===== config.mk =====
export PLATFORM = ihp-sg13g2
export DESIGN_NAME = vec_mau_flat
export DESIGN_NICKNAME = d
export VERILOG_FILES = /design/src/rtl/vec_mau_if.sv /design/src/rtl/vec_mau.sv /design/src/flat_wrapper.sv
export SDC_FILE = /design/constraint.sdc
export NUM_CORES = 1
export LEC_CHECK = 0
export ABC_AREA = 1
export BUFFER_PORTS_ARGS = -buffer_cell sg13g2_buf_4
export CAP_MARGIN = 20
export CORE_MARGIN = 25
export CORE_UTILIZATION = 35
export CTS_BUF_LIST = sg13g2_buf_8 sg13g2_buf_16
export DETAILED_ROUTE_END_ITERATION = 10
export PLACE_DENSITY_LB_ADDON = 0.25
export SETUP_SLACK_MARGIN = 0.1
export SLEW_MARGIN = 20
export SYNTH_ARGS = -nofsm -noshare
export SYNTH_HDL_FRONTEND = slang
export SYNTH_SLANG_ARGS = --single-unit

===== constraint.sdc =====
create_clock -name clk -period 1.84 [get_ports clk]
set_clock_uncertainty 0.05 [all_clocks]
set_input_delay 0.368 -clock clk [delete_from_list [all_inputs] [get_ports clk]]
set_output_delay 0.368 -clock clk [all_outputs]
set_load 0.01 [all_outputs]

===== src/rtl/vec_mau_if.sv =====
// vec_mau_if: command, vector-register-file and memory-network signals of the
// vector memory access unit, bundled with direction views for each side.
interface vec_mau_if;
   logic        start;
   logic        op_store;
   logic [8:0]  base;
   logic [8:0]  stride;
   logic [4:0]  vlen;
   logic [3:0]  vr_idx;
   logic [31:0] vr_rdata;
   logic [31:0] vr_wdata;
   logic        vr_we;
   logic [8:0]  mem_addr;
   logic        mem_rw;
   logic        mem_enable;
   logic [31:0] mem_wdata;
   logic [31:0] mem_rdata;
   logic        mem_halt;
   logic        mem_ack;
   logic        busy;
   logic        done;
   logic        err;

   // Unit side: receives commands and data, drives strobes and addresses.
   modport master (
      input  start, op_store, base, stride, vlen, vr_rdata, mem_rdata, mem_halt, mem_ack,
      output vr_idx, vr_wdata, vr_we, mem_addr, mem_rw, mem_enable, mem_wdata, busy, done, err
   );

   // Environment side: command source, register file and memory network.
   modport slave (
      output start, op_store, base, stride, vlen, vr_rdata, mem_rdata, mem_halt, mem_ack,
      input  vr_idx, vr_wdata, vr_we, mem_addr, mem_rw, mem_enable, mem_wdata, busy, done, err
   );
endinterface


===== src/rtl/vec_mau.sv =====
// vec_mau: strided vector load/store sequencer between a vector register file
// and a banked memory network. One element is issued at a time; an element
// completes on mem_ack, after which the address advances by the stride
// (modulo 512). Load data and its write strobe are registered, so vr_we and
// vr_wdata appear in the cycle after the element's mem_ack; done is likewise
// registered and pulses in the cycle after FIN.
// Optional feature: define MAU_TIMEOUT_EN to build in a 16-cycle WAIT watchdog
// that aborts the vector and raises err.
module vec_mau (
   input logic      clk,
   input logic      reset,
   vec_mau_if.master bus
);

   typedef enum logic [1:0] {
      IDLE  = 2'd0,
      ISSUE = 2'd1,
      WAIT  = 2'd2,
      FIN   = 2'd3
   } state_t;

   state_t      state_r;
   state_t      state_s;
   logic        op_store_r;
   logic [8:0]  stride_r;
   logic [4:0]  vlen_r;
   logic [3:0]  idx_r;
   logic [8:0]  cur_addr_r;
   logic [31:0] vr_wdata_r;
   logic        vr_we_r;
   logic        done_r;
   logic        err_r;
   logic        accept_s;
   logic        complete_s;
   logic        timeout_s;
   logic        last_s;
   logic        active_s;
   logic        wdog_hit_s;

`ifdef MAU_TIMEOUT_EN
   logic [3:0]  wdog_r;

   assign wdog_hit_s = (wdog_r == 4'd15);

   // Watchdog: counts consecutive WAIT cycles without ack, cleared otherwise.
   always_ff @(posedge clk) begin
      if (reset) begin
         wdog_r <= 4'd0;
      end else if ((state_r == WAIT) && !bus.mem_ack && !wdog_hit_s) begin
         wdog_r <= wdog_r + 4'd1;
      end else begin
         wdog_r <= 4'd0;
      end
   end
`else
   assign wdog_hit_s = 1'b0;
`endif

   assign accept_s = (state_r == IDLE) && bus.start;
   assign last_s   = ({1'b0, idx_r} == (vlen_r - 5'd1));
   assign active_s = (state_r == ISSUE) || (state_r == WAIT);

   // Next-state decode; mem_ack takes priority over mem_halt and the watchdog.
   always_comb begin
      state_s    = state_r;
      complete_s = 1'b0;
      timeout_s  = 1'b0;
      case (state_r)
         IDLE: begin
            if (bus.start) begin
               state_s = (bus.vlen != 5'd0) ? ISSUE : FIN;
            end else begin
               state_s = IDLE;
            end
         end
         ISSUE: begin
            if (bus.mem_ack) begin
               complete_s = 1'b1;
               state_s    = last_s ? FIN : ISSUE;
            end else if (bus.mem_halt) begin
               state_s = ISSUE;
            end else begin
               state_s = WAIT;
            end
         end
         WAIT: begin
            if (bus.mem_ack) begin
               complete_s = 1'b1;
               state_s    = last_s ? FIN : ISSUE;
            end else if (wdog_hit_s) begin
               timeout_s = 1'b1;
               state_s   = FIN;
            end else begin
               state_s = WAIT;
            end
         end
         FIN: begin
            state_s = IDLE;
         end
         default: begin
            state_s = IDLE;
         end
      endcase
   end

   // State register.
   always_ff @(posedge clk) begin
      if (reset) begin
         state_r <= IDLE;
      end else begin
         state_r <= state_s;
      end
   end

   // Command latch, element index and address walker (wraps modulo 512).
   always_ff @(posedge clk) begin
      if (reset) begin
         op_store_r <= 1'b0;
         stride_r   <= 9'd0;
         vlen_r     <= 5'd0;
         idx_r      <= 4'd0;
         cur_addr_r <= 9'd0;
      end else if (accept_s) begin
         op_store_r <= bus.op_store;
         stride_r   <= bus.stride;
         vlen_r     <= bus.vlen;
         idx_r      <= 4'd0;
         cur_addr_r <= bus.base;
      end else if (complete_s) begin
         idx_r      <= idx_r + 4'd1;
         cur_addr_r <= cur_addr_r + stride_r;
      end
   end

   // Registered load write-back, completion pulse and sticky abort flag.
   always_ff @(posedge clk) begin
      if (reset) begin
         vr_wdata_r <= 32'd0;
         vr_we_r    <= 1'b0;
         done_r     <= 1'b0;
         err_r      <= 1'b0;
      end else begin
         vr_we_r <= complete_s && !op_store_r;
         if (complete_s && !op_store_r) begin
            vr_wdata_r <= bus.mem_rdata;
         end
         done_r <= (state_r == FIN);
         if (accept_s) begin
            err_r <= 1'b0;
         end else if (timeout_s) begin
            err_r <= 1'b1;
         end
      end
   end

   assign bus.vr_idx     = idx_r;
   assign bus.vr_wdata   = vr_wdata_r;
   assign bus.vr_we      = vr_we_r;
   assign bus.mem_enable = active_s;
   assign bus.mem_addr   = active_s ? cur_addr_r : 9'd0;
   assign bus.mem_rw     = active_s && op_store_r;
   assign bus.mem_wdata  = (active_s && op_store_r) ? bus.vr_rdata : 32'd0;
   assign bus.busy       = (state_r != IDLE);
   assign bus.done       = done_r;
   assign bus.err        = err_r;

endmodule


===== src/flat_wrapper.sv =====
// flat-port wrapper written by rule: the top's interface ports become plain ports
module vec_mau_flat 
  (clk, reset, bus_start, bus_op_store, bus_base, bus_stride, bus_vlen, bus_vr_rdata, bus_mem_rdata, bus_mem_halt, bus_mem_ack, bus_vr_idx, bus_vr_wdata, bus_vr_we, bus_mem_addr, bus_mem_rw, bus_mem_enable, bus_mem_wdata, bus_busy, bus_done, bus_err);
  vec_mau_if bus_i ();
  input logic clk;
  input logic reset;
  input wire logic [$bits(bus_i.start)-1:0] bus_start;
  input wire logic [$bits(bus_i.op_store)-1:0] bus_op_store;
  input wire logic [$bits(bus_i.base)-1:0] bus_base;
  input wire logic [$bits(bus_i.stride)-1:0] bus_stride;
  input wire logic [$bits(bus_i.vlen)-1:0] bus_vlen;
  input wire logic [$bits(bus_i.vr_rdata)-1:0] bus_vr_rdata;
  input wire logic [$bits(bus_i.mem_rdata)-1:0] bus_mem_rdata;
  input wire logic [$bits(bus_i.mem_halt)-1:0] bus_mem_halt;
  input wire logic [$bits(bus_i.mem_ack)-1:0] bus_mem_ack;
  output wire logic [$bits(bus_i.vr_idx)-1:0] bus_vr_idx;
  output wire logic [$bits(bus_i.vr_wdata)-1:0] bus_vr_wdata;
  output wire logic [$bits(bus_i.vr_we)-1:0] bus_vr_we;
  output wire logic [$bits(bus_i.mem_addr)-1:0] bus_mem_addr;
  output wire logic [$bits(bus_i.mem_rw)-1:0] bus_mem_rw;
  output wire logic [$bits(bus_i.mem_enable)-1:0] bus_mem_enable;
  output wire logic [$bits(bus_i.mem_wdata)-1:0] bus_mem_wdata;
  output wire logic [$bits(bus_i.busy)-1:0] bus_busy;
  output wire logic [$bits(bus_i.done)-1:0] bus_done;
  output wire logic [$bits(bus_i.err)-1:0] bus_err;
  assign bus_i.start = bus_start;
  assign bus_i.op_store = bus_op_store;
  assign bus_i.base = bus_base;
  assign bus_i.stride = bus_stride;
  assign bus_i.vlen = bus_vlen;
  assign bus_i.vr_rdata = bus_vr_rdata;
  assign bus_i.mem_rdata = bus_mem_rdata;
  assign bus_i.mem_halt = bus_mem_halt;
  assign bus_i.mem_ack = bus_mem_ack;
  assign bus_vr_idx = bus_i.vr_idx;
  assign bus_vr_wdata = bus_i.vr_wdata;
  assign bus_vr_we = bus_i.vr_we;
  assign bus_mem_addr = bus_i.mem_addr;
  assign bus_mem_rw = bus_i.mem_rw;
  assign bus_mem_enable = bus_i.mem_enable;
  assign bus_mem_wdata = bus_i.mem_wdata;
  assign bus_busy = bus_i.busy;
  assign bus_done = bus_i.done;
  assign bus_err = bus_i.err;
  vec_mau u_core (.clk(clk), .reset(reset), .bus(bus_i));
endmodule

===== ihp-sg13g2_excerpts/config.mk =====
# Some lines of ihp-sg13g2/config.mk
# The design's config.mk overrides what is set with ?=.
export DONT_USE_CELLS += \
sg13g2_lgcp_1 \
sg13g2_sighold \
sg13g2_slgcp_1 \
sg13g2_dfrbp_2
export IO_PLACER_V ?= Metal2
export IO_PLACER_H ?= Metal3
export CORE_MARGIN ?= 17.5
export PLACE_DENSITY ?= 0.65
export MIN_ROUTING_LAYER    ?= Metal2
export MAX_ROUTING_LAYER    ?= Metal5

===== ihp-sg13g2_excerpts/tech.lef =====
# Some lines of ihp-sg13g2/lef/sg13g2_tech.lef
LAYER Metal2
  TYPE ROUTING ;
  DIRECTION VERTICAL ;
  PITCH 0.48 ;
  WIDTH 0.20 ;
END Metal2
LAYER Metal3
  TYPE ROUTING ;
  DIRECTION HORIZONTAL ;
  PITCH 0.42 ;
  WIDTH 0.20 ;
END Metal3
LAYER Metal4
  TYPE ROUTING ;
  DIRECTION VERTICAL ;
  PITCH 0.48 ;
  WIDTH 0.20 ;
END Metal4
LAYER Metal5
  TYPE ROUTING ;
  DIRECTION HORIZONTAL ;
  PITCH 0.42 ;
  WIDTH 0.20 ;
END Metal5
# Some lines of ihp-sg13g2/lef/sg13g2_stdcell.lef
SITE CoreSite
  CLASS CORE ;
  SIZE 0.48 BY 3.78 ;
END CoreSite

===== ihp-sg13g2_excerpts/setRC.tcl =====
# Some lines of ihp-sg13g2/setRC.tcl
# Resistance in kohm and capacitance in pF, per um of wire. Final timing uses extracted values instead.
set_layer_rc -layer Metal2 -resistance 2.53519E-03 -capacitance 1.69121E-04
set_layer_rc -layer Metal3 -resistance 1.54329E-03 -capacitance 1.82832E-04
set_layer_rc -layer Metal4 -resistance 6.31424E-04 -capacitance 1.66454E-04
set_layer_rc -layer Metal5 -resistance 6.84051E-04 -capacitance 8.57431E-05
set_wire_rc -signal -resistance 2.07259E-03 -capacitance 1.73072E-04
set_wire_rc -clock -resistance 2.48603E-03 -capacitance 1.44812E-04

===== ihp-sg13g2_excerpts/cells.lib =====
/* An excerpt, not the whole library; the values are those that the flow read. It holds, for a
   selection of cell families, the type with the most instances after synthesis (run 1). Some cells
   of the worst setup path after layout (run 1) are included. Some of that path's arcs have their
   delay table, in full. Other cells, attributes and tables are omitted. */
/* ihp-sg13g2/lib/sg13g2_stdcell_typ_1p20V_25C.lib */
library (sg13g2_stdcell_typ_1p20V_25C) {
  delay_model : table_lookup;
  capacitive_load_unit (1,pf);
  leakage_power_unit : "1pW";
  time_unit : "1ns";
  voltage_unit : "1V";
  nom_temperature : 25;
  nom_voltage : 1.2;
  operating_conditions (sg13g2_stdcell_typ_1p20V_25C) {
    process : 1;
    temperature : 25;
    voltage : 1.2;
  }
  lu_table_template (TIMING_DELAY_7x7ds1) {
    variable_1 : input_net_transition;
    variable_2 : total_output_net_capacitance;
  }
  cell (sg13g2_a21oi_1) {
    area : 9.072;
    cell_leakage_power : 114.477;
    pin (Y) {
      direction : "output";
      function : "!((A1*A2)+B1)";
      max_capacitance : 0.3;
    }
    pin (A1) {
      direction : "input";
      capacitance : 0.00301392;
      rise_capacitance : 0.00298592;
      fall_capacitance : 0.00304192;
    }
    pin (A2) {
      direction : "input";
      capacitance : 0.00304949;
      rise_capacitance : 0.00309582;
      fall_capacitance : 0.00300316;
    }
    pin (B1) {
      direction : "input";
      capacitance : 0.00287829;
      rise_capacitance : 0.0029488;
      fall_capacitance : 0.00280779;
    }
  }
  cell (sg13g2_buf_2) {
    area : 9.072;
    pin (X) {
      direction : "output";
      function : "A";
      max_capacitance : 0.6;
      timing () {
        related_pin : "A";
        timing_sense : positive_unate;
        timing_type : combinational;
        cell_fall (TIMING_DELAY_7x7ds1) {
          index_1 ("0.0186, 0.0966, 0.174, 0.3294, 0.6408, 1.263, 2.5074");
          index_2 ("0.001, 0.0468, 0.078, 0.1296, 0.216, 0.36, 0.6");
          values ( \
            "0.0610477, 0.122568, 0.157706, 0.215185, 0.311077, 0.470558, 0.736255", \
            "0.0973287, 0.160149, 0.195372, 0.252816, 0.348678, 0.508213, 0.773823", \
            "0.121182, 0.185907, 0.221283, 0.278717, 0.374545, 0.533945, 0.799671", \
            "0.154834, 0.224317, 0.259635, 0.317004, 0.4127, 0.572011, 0.837483", \
            "0.200369, 0.278554, 0.314848, 0.371552, 0.466412, 0.625818, 0.890958", \
            "0.25536, 0.348347, 0.386094, 0.442896, 0.537948, 0.696205, 0.961124", \
            "0.323575, 0.436744, 0.478766, 0.539276, 0.635419, 0.794093, 1.05872" \
          );
        }
      }
    }
    pin (A) {
      direction : "input";
      capacitance : 0.00261926;
      rise_capacitance : 0.002663;
      fall_capacitance : 0.00257552;
    }
  }
  cell (sg13g2_dfrbpq_1) {
    area : 48.9888;
    cell_leakage_power : 510.516;
    pin (Q) {
      direction : "output";
      function : "IQ";
      max_capacitance : 0.3;
      timing () {
        related_pin : "CLK";
        timing_sense : non_unate;
        timing_type : rising_edge;
        cell_fall (TIMING_DELAY_7x7ds1) {
          index_1 ("0.0186, 0.0966, 0.174, 0.3294, 0.6408, 1.263, 2.5074");
          index_2 ("0.001, 0.0234, 0.039, 0.0648, 0.108, 0.18, 0.3");
          values ( \
            "0.154285, 0.209118, 0.243731, 0.300859, 0.396453, 0.555453, 0.820278", \
            "0.191894, 0.246853, 0.281603, 0.338701, 0.434144, 0.593605, 0.857955", \
            "0.217177, 0.272107, 0.306819, 0.363899, 0.459339, 0.618299, 0.883161", \
            "0.253708, 0.308658, 0.343414, 0.400468, 0.495945, 0.654813, 0.919667", \
            "0.304544, 0.359502, 0.394272, 0.451322, 0.546755, 0.705678, 0.97054", \
            "0.373717, 0.428682, 0.463415, 0.520528, 0.615938, 0.774976, 1.03977", \
            "0.460282, 0.51517, 0.549932, 0.607023, 0.702482, 0.861511, 1.12629" \
          );
        }
      }
    }
    pin (CLK) {
      direction : "input";
      capacitance : 0.00276968;
      rise_capacitance : 0.00296935;
      fall_capacitance : 0.00253673;
    }
    pin (D) {
      direction : "input";
      capacitance : 0.00141962;
      rise_capacitance : 0.00140953;
      fall_capacitance : 0.00142972;
    }
    pin (RESET_B) {
      direction : "input";
      capacitance : 0.00508666;
      rise_capacitance : 0.00509659;
      fall_capacitance : 0.00507838;
    }
    ff (IQ,IQN) {
      clear : "RESET_B'";
      clocked_on : "CLK";
      next_state : "D";
    }
  }
  cell (sg13g2_inv_1) {
    area : 5.4432;
    cell_leakage_power : 63.0032;
    pin (Y) {
      direction : "output";
      function : "!(A)";
      max_capacitance : 0.3;
    }
    pin (A) {
      direction : "input";
      capacitance : 0.00286745;
      rise_capacitance : 0.0029192;
      fall_capacitance : 0.00281571;
    }
  }
}

# [Use of the excerpt's cells after synthesis (run 1)]
[synth_cell_usage] cell="inv_1" n=66 area_um2=359.3
[synth_cell_usage] cell="dfrbpq_1" n=64 area_um2=3135.3
[synth_cell_usage] cell="a21oi_1" n=60 area_um2=544.3
[synth_cell_usage] cell="other types (20)" n=221 area_um2=2037.6
[synth_cell_usage] cell="total" n=411 area_um2=6076.4

# [Slew, load and delay along the final worst setup path (run 1)]
# Loads are pin plus wire capacitance. Wire resistance can move a delay away from a plain table lookup.
[layout_path_start] path_type="reg2out" launch_clock_arrival_ns=0.2850
[layout_arcs] cell="dfrbpq_1" pins="CLK to Q" edge_in_out="rise to fall" input_wire_delay_ns=0.0000 input_slew_ns=0.0256 fanout=4 load_cap_pF=0.0217 cell_delay_ns=0.2082 t_out_ns=0.4932
[layout_arcs] cell="xnor2_1" pins="A to Y" edge_in_out="fall to fall" input_wire_delay_ns=0.0001 input_slew_ns=0.0740 fanout=2 load_cap_pF=0.0105 cell_delay_ns=0.1374 t_out_ns=0.6307
[layout_arcs] cell="nor2_2" pins="B to Y" edge_in_out="fall to rise" input_wire_delay_ns=0.0001 input_slew_ns=0.0826 fanout=2 load_cap_pF=0.0119 cell_delay_ns=0.0863 t_out_ns=0.7171
[layout_arcs] cell="inv_2" pins="A to Y" edge_in_out="rise to fall" input_wire_delay_ns=0.0001 input_slew_ns=0.0735 fanout=6 load_cap_pF=0.0222 cell_delay_ns=0.0634 t_out_ns=0.7806
[layout_arcs] cell="buf_2" pins="A to X" edge_in_out="fall to fall" input_wire_delay_ns=0.0003 input_slew_ns=0.0492 fanout=8 load_cap_pF=0.0381 cell_delay_ns=0.1252 t_out_ns=0.9061
[layout_arcs] cell="buf_4" pins="A to X" edge_in_out="fall to fall" input_wire_delay_ns=0.0006 input_slew_ns=0.0707 fanout=8 load_cap_pF=0.0349 cell_delay_ns=0.1110 t_out_ns=1.0178
[layout_arcs] cell="nor2b_1" pins="A to Y" edge_in_out="fall to rise" input_wire_delay_ns=0.0002 input_slew_ns=0.0412 fanout=1 load_cap_pF=0.0073 cell_delay_ns=0.0802 t_out_ns=1.0981
[layout_arcs] cell="buf_4" pins="A to X" edge_in_out="rise to rise" input_wire_delay_ns=0.0001 input_slew_ns=0.0791 fanout=1 load_cap_pF=0.0140 cell_delay_ns=0.1138 t_out_ns=1.2120
[layout_capture] arrival_ns=1.2123 required_ns=1.4220 slack_ns=0.2097

==> results of run 1 <==
-- worst max-delay path: cells and delay by family (launching register included) --
kind                      cells  cell delay, ns
and+or+nand+nor               2            0.17
DFF                           1            0.21
xor gates and xnor gates      1            0.14
buffers and inverters         4            0.41
-- through the flow --
step | hold WS, ns | setup slack [ns]
2_1_floorplan | 0.224 | 0.523
3_3_place_gp | 0.228 | 0.388
3_5_place_dp | 0.232 | 0.342
4_1_cts | 0.212 | 0.131
5_1_grt | 0.214 | 0.0859
6_report | 0.228 | 0.210
-- synthesized netlist by cell type (all sizes together), types with 5 or more instances --
| cell type | n |
|---|---|
| xor2 | 8 |
| a21oi | 62 |
| inv | 66 |
| o21ai | 60 |
| nor2 | 19 |
| buf | 23 |
| dfrbpq | 64 |
| xnor2 | 8 |
| nand2 | 39 |
| nor3 | 5 |
| a21o | 5 |
| nor2b | 37 |
| nand3 | 5 |
-- area by class of cell --
class                      count  area (um2)
sequential                    64        3140
clock buffer                  17         749
inverter                      66         361
timing repair buffer         211        2820
multi-input combinational    256        2400
tie                           65         472
fill                         899        6910
-- layout by cell type (no fill, tap or decap) --
master,netlist,routed
buf_4,1,177
inv_1,66,65
dfrbpq_1,64,64
tiehi,1,64
o21ai_1,60,60
a21oi_1,60,60
nor2b_1,37,37
buf_1,22,32
nand2_1,29,29
nor2_1,18,17
buf_16,0,16
nand2_2,10,10
xnor2_1,8,8
xor2_1,8,8
a21o_1,5,5
nor3_1,5,5
nand3_1,5,5
nand2b_1,3,3
a221oi_1,3,3
nor2_2,1,2
a21oi_2,2,2
buf_2,0,2
inv_2,0,1
nand4_1,1,1
nor4_1,1,1
tielo,1,1
buf_8,0,1
-- how the worst min path moves through the flow --
stage	to	depth (start not counted)
after floorplan	u_core.stride_r[8]	2
after global placement	u_core.bus.vr_wdata[19]	2
after detailed placement	u_core.bus.vr_wdata[27]	2
after CTS	u_core.bus.vr_wdata[25]	3
after global routing	u_core.stride_r[2]	3
final	u_core.state_r[0]	3
-- report_power, final --
part	internal, mW	switching [mW]
logic	0.335	0.309
clock network	1.30	0.483
registers	2.06	0.0568
total	3.69	0.849
-- cells by family (layout without fill, tap and decap cells) --
logic type / count (synthesis) / count (layout) / synth area share, %
AOI/OAI and AO/OA: 130 / 130 / 20.2
xor gates and xnor gates: 16 / 16 / 3.82
DFF: 64 / 64 / 51.6
buffers and inverters: 89 / 294 / 8.78
other: 2 / 65 / 0.239
and+or+nand+nor: 110 / 110 / 15.4
-- routing by layer --
layer   GRT usage [%]  up-vias
Metal1              -     1841
Metal2           15.2     1410
Metal3           12.4       37
Metal4              0        0
Metal5              0        -
-- registers in the layout (all words and copies together), names as in the netlist --
register             flops
u_core.state_r           2
u_core.op_store_r        1
u_core.bus.vr_idx        4
u_core.bus.vr_wdata     32
u_core.bus.done          1
u_core.stride_r          9
u_core.vlen_r            5
u_core.bus.vr_we         1
u_core.cur_addr_r        9
-- timing repair --
action	4_1_cts	5_1_grt
endpoints found under the setup margin	16	16
pin swaps	1	1
hold buffers	0	0
setup buffers	1	0
resized for setup	2	4
hold endpoints to repair	0	0
==> results.json, run 1 <==
{
  "status": "finished with violations",
  "violations": "fanout limit",
  "r2r-end": "u_core.cur_addr_r[6]",
  "portBuffers": 174,
  "slew_violations": 0,
  "startpoint_type": "register",
  "synth_flop_cell": "dfrbpq_1",
  "synth.avg_cell_area_um2": 14.8,
  "antenna_found_initial": 0,
  "die_h_um": 182,
  "nWellTaps": 0,
  "placementRows": 34,
  "final_core_util_pct": 59.0,
  "hold_class": "primary input to register",
  "cp.required_ns": 1.42,
  "drv_fanout": 1,
  "start_util_pct": 36.1,
  "globalplace.congestion": 0.632,
  "place_area_um2": 9160,
  "synth.top_cell.area_share_pct": 51.6,
  "synth_area_leaders": "dfrbpq_1 52%, a21oi_1 9.0%, o21ai_1 9.0%",
  "cts-root-buf": "buf_8",
  "ys_seq_area_share_pct": 51.6,
  "clkLatencyLatePin_ns": 0.29,
  "firstDrtPassIters": 4,
  "ys.warnings.count": 1,
  "finalSetupViolCount": 0,
  "wl_um": 16800,
  "leakagePower_nw": 520,
  "fin_cells": 679,
  "power_per_cell_area_nw_per_um2": 457,
  "antenna_cells": 0,
  "crit_path_max_fanout": 8,
  "cpPeakStageDelay_ns": 0.21,
  "rsz0062_at_grt": "yes",
  "metal4WireLength_um": 161,
  "syn_inst": 411,
  "critPathKind": "register to primary output",
  "area_growth_pct": 63.5,
  "reg2reg_slack_ns": 0.27,
  "ios": 176,
  "end_kind": "primary output",
  "critPathCapture": "bus_mem_wdata[13]",
  "core_um2": 16800,
  "cts_buffer_depth": 2,
  "post_drt_via_cell_ratio": 4.84,
  "die_w_um": 182,
  "clkSinkCount": 64,
  "arrival_ns": 1.21,
  "wl_metal3_um": 8630,
  "clk_pin_slew_ns": 0.03,
  "design_area_um2": 9930,
  "slew-limit-headroom_pct": 90.2,
  "synth_area_leader_cell": "dfrbpq_1",
  "grt_pass1_vias": 3452,
  "grt_start_max_net_pins": 17,
  "crit_start": "u_core.state_r[0]",
  "grt_pass1_wl_um": 24900,
  "crit_chain": "xnor2_1 -> nor2_2 -> inv_2 -> buf_2 -> buf_4 -> nor2b_1 -> buf_4",
  "first_iter_violations": 148,
  "hpwlAfterDp_um": 14500,
  "reg2regPathDepth": 9,
  "die_area_um2": 33000,
  "placedCellCount": 661,
  "cpMaxStageDelayCell": "dfrbpq_1",
  "htree_levels": 4,
  "yosys.cell_types.count": 23,
  "cts-buffers-inserted": 17,
  "detail-route-antenna-nets": 0,
  "wl_metal2_um": 7970,
  "drive_gt1_share_pct": 31.1,
  "vias": 3288,
  "maxCapViolations": 0,
  "cpMostUsedCell": "buf_4",
  "p_total_mw": 4.54,
  "synth.cell_area_um2": 6080,
  "r2r_start": "u_core.state_r[0]",
  "final_nets": 774,
  "route.detailed.drc": 0,
  "fin_tns_setup_ns": 0,
  "hold_violations": 0,
  "synth-seq-cells": 64,
  "fmax_mhz": 613,
  "cts_tree": "done",
  "fin_crit_sh_pct": 88.6,
  "grt_usage_pct": 6.83,
  "worstMarginPinSlew_ns": 0.245,
  "vdd_drop_max_mv": 6.10,
  "highest_layer": "Metal4",
  "period_needed_ns": 1.63,
  "grt-ovfl-total": 0,
  "wl_per_cell_um": 24.7,
  "min_from": "bus_mem_halt"
}
Note: power is estimated with default switching activity, not from simulation.
==> run 2, diff against run 1 <==
- clock period: 1.84 -> 1.5 ns (I/O delays scaled with it)
==> run 2 against run 1 <==
  * The flow still finishes with violations (fanout limit)
  * Power rose by 25%
  * Global-route usage increased by 0.39 points
  * Register-to-register slack got worse by 0.21 ns
  * Sequential power increased by 23%
  * Sequential cell count is the same
  * Critical path depth unchanged
  * Via count up 6.1%
  * Die area unchanged
  * Sequential share of layout area shrank 1.8 points
  * Clock-buffer cell count did not move
  * Non-clock buffer count rose by 31
  * Utilization up 3.8 points
  * Critical endpoint is now bus_mem_wdata[29]
  * Largest power group unchanged
==> results.json, run 2 (same netlist as run 1, synthesis figures left out) <==
{
  "clkSinkCount": 64,
  "power_per_cell_area_nw_per_um2": 537,
  "slew_violations": 0,
  "die_w_um": 182,
  "status": "finished with violations",
  "detail-route-antenna-nets": 0,
  "antenna_found_initial": 0,
  "slew-limit-headroom_pct": 91.5,
  "cts_hold_buf": 0,
  "grt-ovfl-total": 0,
  "end_kind": "primary output",
  "cts_buffer_depth": 2,
  "start_util_pct": 36.1,
  "nWellTaps": 0,
  "wl_um": 18100,
  "drive_gt1_share_pct": 36.6,
  "busiest_layer": "Metal2",
  "clkLatencyLatePin_ns": 0.29,
  "globalplace.congestion": 0.635,
  "htree_levels": 4,
  "layout_commonest_cell": "buf_4",
  "critPathKind": "register to primary output",
  "hold_violations": 0,
  "arrival_ns": 1.14,
  "drv_fanout": 1,
  "route.detailed.drc": 0,
  "final_core_util_pct": 62.7,
  "placementRows": 34,
  "first_iter_violations": 183,
  "area_growth_pct": 73.9,
  "cpPeakStageDelay_ns": 0.19,
  "leakagePower_nw": 495,
  "ios": 176,
  "post_drt_via_cell_ratio": 4.92,
  "cpMostUsedCell": "buf_2",
  "hpwlAfterDp_um": 14600,
  "cts-buffers-inserted": 17,
  "global_route.usage.metal2_pct": 17.0,
  "core_um2": 16800,
  "vdd_drop_max_mv": 15.6,
  "vias": 3490,
  "die_area_um2": 33000,
  "crit_chain": "xnor2_1 -> nor2_2 -> buf_2 -> inv_4 -> buf_2 -> nor2b_1 -> buf_4",
  "grt_pass1_vias": 3638,
  "maxCapViolations": 0,
  "grt_usage_pct": 7.22,
  "grt_pass1_wl_um": 26200,
  "final_nets": 805,
  "placedCellCount": 663,
  "cpMaxStageDelayCell": "dfrbpq_2",
  "cts-root-buf": "buf_8",
  "fin_cells": 710,
  "hold_class": "primary input to register",
  "violations": "fanout limit",
  "dp_slack_ns": 0.0383,
  "grt_use_metal3_pct": 12.4,
  "grt_util_metal4_pct": 0,
  "wl_per_cell_um": 25.6,
  "firstDrtPassIters": 4,
  "n_fill_cell": 860,
  "grt_start_max_net_pins": 17,
  "cp.required_ns": 1.15,
  "cts_tree": "done",
  "antenna_cells": 0,
  "fin_crit_sh_pct": 99.1,
  "rsz0062_at_grt": "yes",
  "setup_ws_ns": 0.0132,
  "layout_common_cells": "159 x buf_4, 65 x inv_1, 64 x tiehi, 60 x o21ai_1, 60 x a21oi_1",
  "die_h_um": 182,
  "worstMarginPinSlew_ns": 0.213,
  "clk_pin_slew_ns": 0.03,
  "startpoint_type": "register",
  "portBuffers": 174,
  "finalSetupViolCount": 0,
  "crit_path_max_fanout": 5,
  "fmax_mhz": 673,
  "period_needed_ns": 1.49,
  "largest_register_ffs": 32
}
==> run 2: what timing repair did <==
action / 4_1_cts / 5_1_grt
cloned: 0 / 0
pin swaps: 3 / 7
setup buffers: 20 / 10
gates resized for setup: 38 / 37
setup endpoints to repair: 42 / 77
==> run 2: layout make-up <==
class,instances,area [um2],area share [%]
clock buffers,17,749,7.09
inverters,66,365,3.45
multi-input cells,256,2500,23.6
flip-flops and latches,64,3150,29.8
tie cells,65,472,4.46
repair buffers,242,3340,31.6
==> run 2: path summary, 6_finish.rpt <==
| kind | start | to | slack, ns | cells past startpoint |
|---|---|---|---|---|
| max reg2reg | u_core.stride_r[0] | u_core.cur_addr_r[2] | 0.06 | 14 |
| min | reset | u_core.cur_addr_r[8] | 0.12 | 2 |
| max | u_core.state_r[1] | bus_mem_wdata[29] | 0.01 | 7 |
| min reg2reg | u_core.bus.vr_wdata[11] | u_core.bus.vr_wdata[11] | 0.24 | 2 |
==> run 2: metrics by stage <==
step | power (mW) | hold slack, ns | setup TNS (ns) | instance area, um2
after floorplan | 2.98 | 0.224 | 0 | 6530
after CTS | 5.67 | 0.107 | 0 | 10300
after global routing | 5.89 | 0.106 | -0.776 | 10600
after global placement | 3.38 | 0.228 | 0 | 9190
final | 5.67 | 0.120 | 0 | 10600
after detailed placement | 3.41 | 0.234 | 0 | 9190
==> run 2: worst max-delay path: cells and delay by family (launching register included) <==
kind / cells / cell delay (ns)
buffers and inverters: 4 / 0.37
DFF: 1 / 0.19
and+or+nand+nor: 2 / 0.17
xor gates and xnor gates: 1 / 0.12
==> run 2: layer usage <==
metal	share of wire, %	wire length (um)
Metal2	51	9220
Metal3	48	8660
Metal4	1.4	263
Metal5	0	0
==> run 2: where the power goes <==
part / internal, mW / switching [mW] / total [mW]
clock network: 1.59 / 0.599 / 2.19
registers: 2.53 / 0.0697 / 2.59
logic: 0.480 / 0.408 / 0.888
